`config.mk`:
```
export PLATFORM = asap7
export DESIGN_NAME = seg_display_ctrl
export DESIGN_NICKNAME = d
export VERILOG_FILES = /design/src/rtl/seg_display_ctrl.sv
export SDC_FILE = /design/constraint.sdc
export NUM_CORES = 1
export LEC_CHECK = 0
export BUFFER_PORTS_ARGS = -buffer_cell BUFx2_ASAP7_75t_R
export CORE_AREA = 1.5 1.5 15.1 15.3
export CORNER = BC
export CTS_BUF_LIST = BUFx8_ASAP7_75t_R BUFx16f_ASAP7_75t_R
export DETAILED_ROUTE_END_ITERATION = 6
export DIE_AREA = 0 0 16.6 16.8
export RECOVER_POWER = 25
export SYNTH_ARGS = -nofsm -noshare
export SYNTH_HDL_FRONTEND = slang
export SYNTH_SLANG_ARGS = --single-unit
```
`constraint.sdc`:
```
# times in ps, capacitances in fF
create_clock -name mclk -period 410 [get_ports mclk]
set_clock_uncertainty 10 [all_clocks]
set_input_delay 61.5 -clock mclk [delete_from_list [all_inputs] [get_ports mclk]]
set_output_delay 61.5 -clock mclk [all_outputs]
set_load 10 [all_outputs]
```
`src/rtl/seg_display_ctrl.sv`:
```
// ALU result to 4-digit multiplexed seven-segment display.
// Sequential double-dabble BCD conversion, then a free-running digit scan.
module seg_display_ctrl #(
    parameter int REFRESH_CNT = 100000
) (
    input  logic        mclk,
    input  logic        rst,
    input  logic        load,
    input  logic [15:0] value,
    input  logic        neg,
    input  logic        err,
    output logic        busy,
    output logic [6:0]  seg,
    output logic [3:0]  an
);

    localparam int RW = (REFRESH_CNT > 2) ? $clog2(REFRESH_CNT) : 1;
    localparam logic [RW-1:0] REF_MAX = RW'(REFRESH_CNT - 1);

    localparam logic [6:0] S_BLANK = 7'b1111111;
    localparam logic [6:0] S_DASH  = 7'b0111111;
    localparam logic [6:0] S_E     = 7'b0000110;
    localparam logic [6:0] S_R     = 7'b0101111;
    localparam logic [6:0] S_ZERO  = 7'b1000000;

    typedef enum logic [1:0] {
        IDLE,
        CONVERT,
        UPDATE
    } state_t;

    function automatic logic [6:0] seg_of(input logic [3:0] d);
        logic [6:0] s;
        case (d)
            4'd0:    s = 7'b1000000;
            4'd1:    s = 7'b1111001;
            4'd2:    s = 7'b0100100;
            4'd3:    s = 7'b0110000;
            4'd4:    s = 7'b0011001;
            4'd5:    s = 7'b0010010;
            4'd6:    s = 7'b0000010;
            4'd7:    s = 7'b1111000;
            4'd8:    s = 7'b0000000;
            4'd9:    s = 7'b0010000;
            default: s = S_BLANK;
        endcase
        return s;
    endfunction

    state_t            state_q, state_d;
    logic [15:0]       bin_q, bin_d;
    logic [15:0]       bcd_q, bcd_d;
    logic [3:0]        cnt_q, cnt_d;
    logic              neg_q, neg_d;
    logic              err_q, err_d;
    logic              ovf_q, ovf_d;
    logic [3:0][6:0]   disp_q, disp_d;
    logic [3:0][6:0]   disp_new;
    logic [15:0]       bcd_adj;

    logic [RW-1:0]     ref_q, ref_d;
    logic [1:0]        idx_q, idx_d;
    logic [6:0]        seg_q;
    logic [3:0]        an_q;

    // Add-3 on any BCD nibble >= 5 before each shift
    always_comb begin
        bcd_adj = bcd_q;
        for (int i = 0; i < 4; i++) begin
            if (bcd_q[i*4 +: 4] >= 4'd5) begin
                bcd_adj[i*4 +: 4] = bcd_q[i*4 +: 4] + 4'd3;
            end
        end
    end

    always_comb begin
        logic [3:0] th, hu, te, on;
        th = bcd_q[15:12];
        hu = bcd_q[11:8];
        te = bcd_q[7:4];
        on = bcd_q[3:0];
        disp_new = {S_BLANK, S_BLANK, S_BLANK, seg_of(on)};
        if (err_q) begin
            disp_new = {S_E, S_R, S_R, S_BLANK};
        end else if (ovf_q) begin
            disp_new = {S_DASH, S_DASH, S_DASH, S_DASH};
        end else if (neg_q) begin
            disp_new[3] = S_DASH;
            disp_new[2] = (hu != 4'd0) ? seg_of(hu) : S_BLANK;
            disp_new[1] = (hu != 4'd0 || te != 4'd0) ? seg_of(te) : S_BLANK;
        end else begin
            disp_new[3] = (th != 4'd0) ? seg_of(th) : S_BLANK;
            disp_new[2] = (th != 4'd0 || hu != 4'd0) ? seg_of(hu) : S_BLANK;
            disp_new[1] = (th != 4'd0 || hu != 4'd0 || te != 4'd0)
                        ? seg_of(te) : S_BLANK;
        end
    end

    always_comb begin
        state_d = state_q;
        bin_d   = bin_q;
        bcd_d   = bcd_q;
        cnt_d   = cnt_q;
        neg_d   = neg_q;
        err_d   = err_q;
        ovf_d   = ovf_q;
        disp_d  = disp_q;
        unique case (state_q)
            IDLE: begin
                if (load) begin
                    bin_d   = value;
                    bcd_d   = '0;
                    cnt_d   = '0;
                    neg_d   = neg;
                    err_d   = err;
                    ovf_d   = (!neg && value > 16'd9999)
                            || (neg && value > 16'd999);
                    state_d = CONVERT;
                end
            end
            CONVERT: begin
                {bcd_d, bin_d} = {bcd_adj, bin_q} << 1;
                cnt_d = cnt_q + 4'd1;
                if (cnt_q == 4'd15) begin
                    state_d = UPDATE;
                end
            end
            UPDATE: begin
                disp_d  = disp_new;
                state_d = IDLE;
            end
            default: state_d = IDLE;
        endcase
    end

    always_ff @(posedge mclk or negedge rst) begin
        if (!rst) begin
            state_q <= IDLE;
            bin_q   <= '0;
            bcd_q   <= '0;
            cnt_q   <= '0;
            neg_q   <= 1'b0;
            err_q   <= 1'b0;
            ovf_q   <= 1'b0;
            disp_q  <= {S_BLANK, S_BLANK, S_BLANK, S_ZERO};
        end else begin
            state_q <= state_d;
            bin_q   <= bin_d;
            bcd_q   <= bcd_d;
            cnt_q   <= cnt_d;
            neg_q   <= neg_d;
            err_q   <= err_d;
            ovf_q   <= ovf_d;
            disp_q  <= disp_d;
        end
    end

    always_comb begin
        ref_d = (ref_q == REF_MAX) ? '0 : ref_q + RW'(1);
        idx_d = (ref_q == REF_MAX) ? idx_q + 2'd1 : idx_q;
    end

    // seg and an registered together so each pair is always consistent
    always_ff @(posedge mclk or negedge rst) begin
        if (!rst) begin
            ref_q <= '0;
            idx_q <= '0;
            seg_q <= S_BLANK;
            an_q  <= 4'b1111;
        end else begin
            ref_q <= ref_d;
            idx_q <= idx_d;
            seg_q <= disp_q[idx_q];
            an_q  <= ~(4'b0001 << idx_q);
        end
    end

    assign busy = (state_q != IDLE);
    assign seg  = seg_q;
    assign an   = an_q;

endmodule

```
# Yosys cells after proc, flatten, opt, wreduce, memory -nomap -nowiden
# Memories as Yosys holds them, arrays and structs flattened.
# Index checks and enable logic that the tools add are counted.
# op_classes
n_eq_ne	6
muxes	25
order_cmp	7
n_bitwise	1
addsub	7
reduce_logical	16
shift	1
# ops
cell	count
$pmux 16 s2	2
$mux 7	7
$mux 21	2
$mux 16	2
$mux 28	1
$add 17x1->17 const B	1
$eq 17x17->1 const B	1
$mux 17	1
$ge 4x3->1 const B	4
$gt 16x10->1 const B	1
$gt 16x14->1 const B	1
$mux 4	4
$bmux 7 s2	1
$add 4x2->4 const B	3
$reduce_bool 4->1	3
$pmux 4 s2	1
$reduce_and 2->1	3
$add 4x1->4 const B	1
$eq 4x4->1 const B	1
$logic_or 1x1->1	4
$mux 2	2
$ne 2x2->1 const B	2
$not 4->4	1
$pmux 2 s2	1
11 further kinds	13
# totals
output_inout_bits	12
ff_bits	99
mem_bits_ro	672
n_memories	6
input_bits	21
# memory_table
memory	depth	width	read_ports	rd_ports_with_merged_regs	wr	line_no	source
(name not given)	16	7	1	0	0	34	case (d)
(name not given)	16	7	1	0	0	34	
(name not given)	16	7	1	0	0	34	
(name not given)	16	7	1	0	0	34	
(name not given)	16	7	1	0	0	34	
(name not given)	16	7	1	0	0	34	

# Longest topological paths before layout
# depth
depth_word	7
depth_mapped	6

# Worst setup path after synthesis
# No wires, ideal clock.
# synth_path
path_type	register to register
start	reg ref_q[0]
end	reg ref_q[10]
stages_incl_launch_ff	6
setup_slack_ps	201.0
t_arrival_ps	184.4
path_buffers	1
setup_ps	14.7
synth_period_minus_slack_ps	209.0
required_time_ps	385.3
cell_sequence	DFFASRHQNx1 -> OR5x1 -> BUFx6f -> OR5x1 -> XOR2x2 -> AND2x2
# synth_via
elab_chain_cells	2
# synth_lines
element	line_no	source
start, declared	61	logic [RW-1:0] ref_q, ref_d;
start signal, assigned	171	ref_q <= ref_d;
$add 17x1->17 or $eq 17x17->1 (tied branches)	159	ref_d = (ref_q == REF_MAX) ? '0 : ref_q + RW'(1);
$mux 17 *	159	
net ref_d[10]	61	
# The timed path passes the listed nets; every way through them passes the cells marked *.
# A chain may end at the register's enable or synchronous reset.

# Worst setup path in the final report
# layout_path
start	reg state_q[1]
end	reg disp_q[0] (netlist bit)
# layout_via
elab_chain_cells	1
# layout_lines
element	line_no	source
start, declared	50	state_t state_q, state_d;
start signal, assigned	147	state_q <= state_d;
$eq 2x2->1	108	unique case (state_q)
end signal, assigned	145	disp_q <= {S_BLANK, S_BLANK, S_BLANK, S_ZERO};
end signal, assigned	154	disp_q <= disp_d;
end, declared	57	logic [3:0][6:0] disp_q, disp_d;
# No other way between the ends.

==> summary.txt <==
Outcome
  – Run status: complete, no violations

Detailed routing
  – DRC Markers: 0
  – Antenna-violating nets left: 0
  – Drt wl/cell: 1.94 µm
  – Vias/cell: 7.01
  – Via count: 5,433
  – Initial DRC Count: 228
  – Drt first pass iters: 4
  – Final WL: 1.50 mm

Final layout
  – Utilization after layout: 49.7%
  – Fill count: 959
  – Share of cells above drive strength 1: 25.0%
  – Area grow syn2layout: 11.1%
  – Antenna Cells: 0
  – Final nets: 691

STA
  – Worst Max-Slew Pin Slew: 207 ps
  – Setup_tns: 0 ps
  – Headroom to the max-slew limit: 35.2%
  – Period utilisation layout: 68.8%
  – RSZ-0062 raised after global routing: no
  – Final setup violation count: 0
  – Final Hold Viols: 0
  – Peak Freq: 3.54 GHz
  – Fin crit period: 282 ps
  – Max-slew violations: 0

Place
  – GP Congestion: 0.540
  – PortBufs: 32
  – HPWL Detailed: 1.06 mm

CTS
  – Cts hold-fix bufs: 0
  – CTS root buf: BUFx8
  – Clock Latency Late Sink: 42 ps
  – PostCTS Resize Cnt: 0
  – H-tree depth: 3
  – CTS tree: done
  – Inserted Clock Buffers: 9
  – CTS Buffer Depth: 2
  – Clock Sinks: 99
  – Setup Fix Bufs, Post-CTS: 0
  – Clock slew at reported path FFs: 16 ps

Setup path
  – Reg2Reg Capture Point: disp_q[0]$_DFFE_PN0P_
  – R2R Setup Slk: 128 ps
  – Worst setup startpoint: state_q[1]$_DFFE_PN0P_
  – Critical path class: flip-flop to flip-flop
  – CP max FO: 19
  – Critical Path Sink Type: flip-flop
  – Worst setup path endpoint: disp_q[0]$_DFFE_PN0P_
  – R2r startpoint: state_q[1]$_DFFE_PN0P_
  – Worst Setup Start Kind: flip-flop
  – Crit path DAT: 308 ps
  – Required @ worst endpoint: 436 ps
  – Reg2reg path depth: 5

Die
  – Die Y: 16.8 µm
  – Rows: 50
  – I/O pin count: 33
  – Die Span X: 16.6 µm
  – Starting density of the core: 44.7%
  – Die area: 279 µm²
  – Core area: 183 µm²

Synthesis
  – Cell taking the most area after synthesis: DFFASRHQNx1
  – Register area share after synthesis: 45.8%
  – Mapped Area: 81.9 µm²
  – Post-synthesis average cell area: 0.145 µm²
  – Synth top cells by count: DFFASRHQNx1, INVx1, BUFx2, AO21x1, NAND2x1
  – Synth area leaders: DFFASRHQNx1, AO21x1, OA211x2
  – Count leader, synth: DFFASRHQNx1
  – Post-synth ARST share: 100%
  – Seq cells post-synth: 99
  – Synth unique cells: 36
  – Synthesis Warnings: 1
  – Top FF cell, synth: DFFASRHQNx1
  – Synth top area share: 45.8%
  – Syn Inst Count: 566

Hold path
  – Hold Crit Class: input port to flip-flop
  – Min-delay src: err

Pwr
  – VDD IR max: 3.55 mV
  – Pwr Total: 1.55 mW
  – Pwr dens: 17,000 nW/µm²
  – P_leak: 43.1 nW

GRT
  – First-pass GRT wire length: 2.47 mm
  – Vias in the first global route: 4,942
  – Gr ovfl total: 0
  – Largest net degree at the start of global routing: 48
  – GRT Total Usage: 6.59%

Job
  – Max-cap violations: 0
kinds of logic after synthesis:
logic type,count (synthesis),synth area share (%)
XOR/XNOR,20,3.94
AO/OA/AOI/OAI,175,24.1
flip-flops,99,45.8
AND/OR/NAND/NOR,158,17.8
adder cells (fa/ha/maj),4,0.641
other,1,0.0534
buffers and inverters,109,7.60
final cells by class:
| cell class | instances | area, µm² | share of cell area, % |
|---|---|---|---|
| tie | 99 | 4.33 | 4.76 |
| inverter | 65 | 2.86 | 3.14 |
| clock buffer | 10 | 1.75 | 1.92 |
| timing repair buffer | 39 | 2.99 | 3.29 |
| sequential | 99 | 37.5 | 41.3 |
| multi-input combinational | 357 | 38.1 | 41.9 |
| tap | 100 | 2.92 | 3.21 |
| clock inverter | 6 | 0.481 | 0.529 |
flip-flops by register name, indices dropped and copies added, names as in the netlist:
name / count
err_q: 1
ovf_q: 1
seg: 7
neg_q: 1
cnt_q: 4
disp_q: 28
bin_q: 16
bcd_q: 16
state_q: 2
ref_q: 17
an: 4
idx_q: 2
stage by stage:
step / setup WS, ps / cells / instance area (µm²) / hold WS, ps
after floorplan: 201 / 664 / 86.2 / 25.7
after global placement: 139 / 759 / 88.7 / 28.2
after detailed placement: 133 / 759 / 88.7 / 28.7
after CTS: 129 / 775 / 91.0 / 18.8
after global routing: 118 / 775 / 90.9 / 18.1
final: 128 / 775 / 90.9 / 19.9
cell usage in the layout (no fill, tap or decap), drive strengths merged, types with 3 or more instances in the layout:
master     instances
DFFASRHQN         99
XNOR2             10
AO22               5
OR5                8
NAND2             35
AND3              16
OR3               28
NOR2              17
OAI21             22
OA21              25
AO21              40
OR2               13
INV               71
XOR2              10
AO32               9
BUF               49
OA22               3
OAI22              5
MAJ                4
TIEHI             99
OA211             30
AND2              17
AND4              13
OR4               10
AOI21             18
AOI22             15
worst min path at each step:
stage                              to  cells after the start
4_1_cts             err_q$_DFFE_PN0P_                      2
5_1_grt             err_q$_DFFE_PN0P_                      2
6_report            err_q$_DFFE_PN0P_                      2
3_3_place_gp     bin_q[6]$_DFFE_PN0P_                      1
3_5_place_dp   disp_q[10]$_DFFE_PN1P_                      1
2_1_floorplan         an[0]$_DFF_PN1_                      0
per-layer routing:
layer / vias to the layer above / wire [µm] / GRT usage (%)
M7: - / 0 / 0
M6: 0 / 0 / 0
M5: 0 / 16 / 1.35
M4: 11 / 99 / 1.58
M3: 238 / 757 / 13.5
M2: 3111 / 626 / 15.6
M1: 2073 / - / -
critical path: stages (launching register included):
cell,delay [ps]
DFFASRHQNx1,87
INVx2,45
NAND2x1,64
BUFx3,37
AND2x2,21
AOI21x1,6
power breakdown:
part           switching (mW)  internal (mW)
registers               0.171          0.438
clock network           0.131          0.119
logic                   0.322          0.366
total                   0.624          0.923
(Power assumes the default switching activity.)
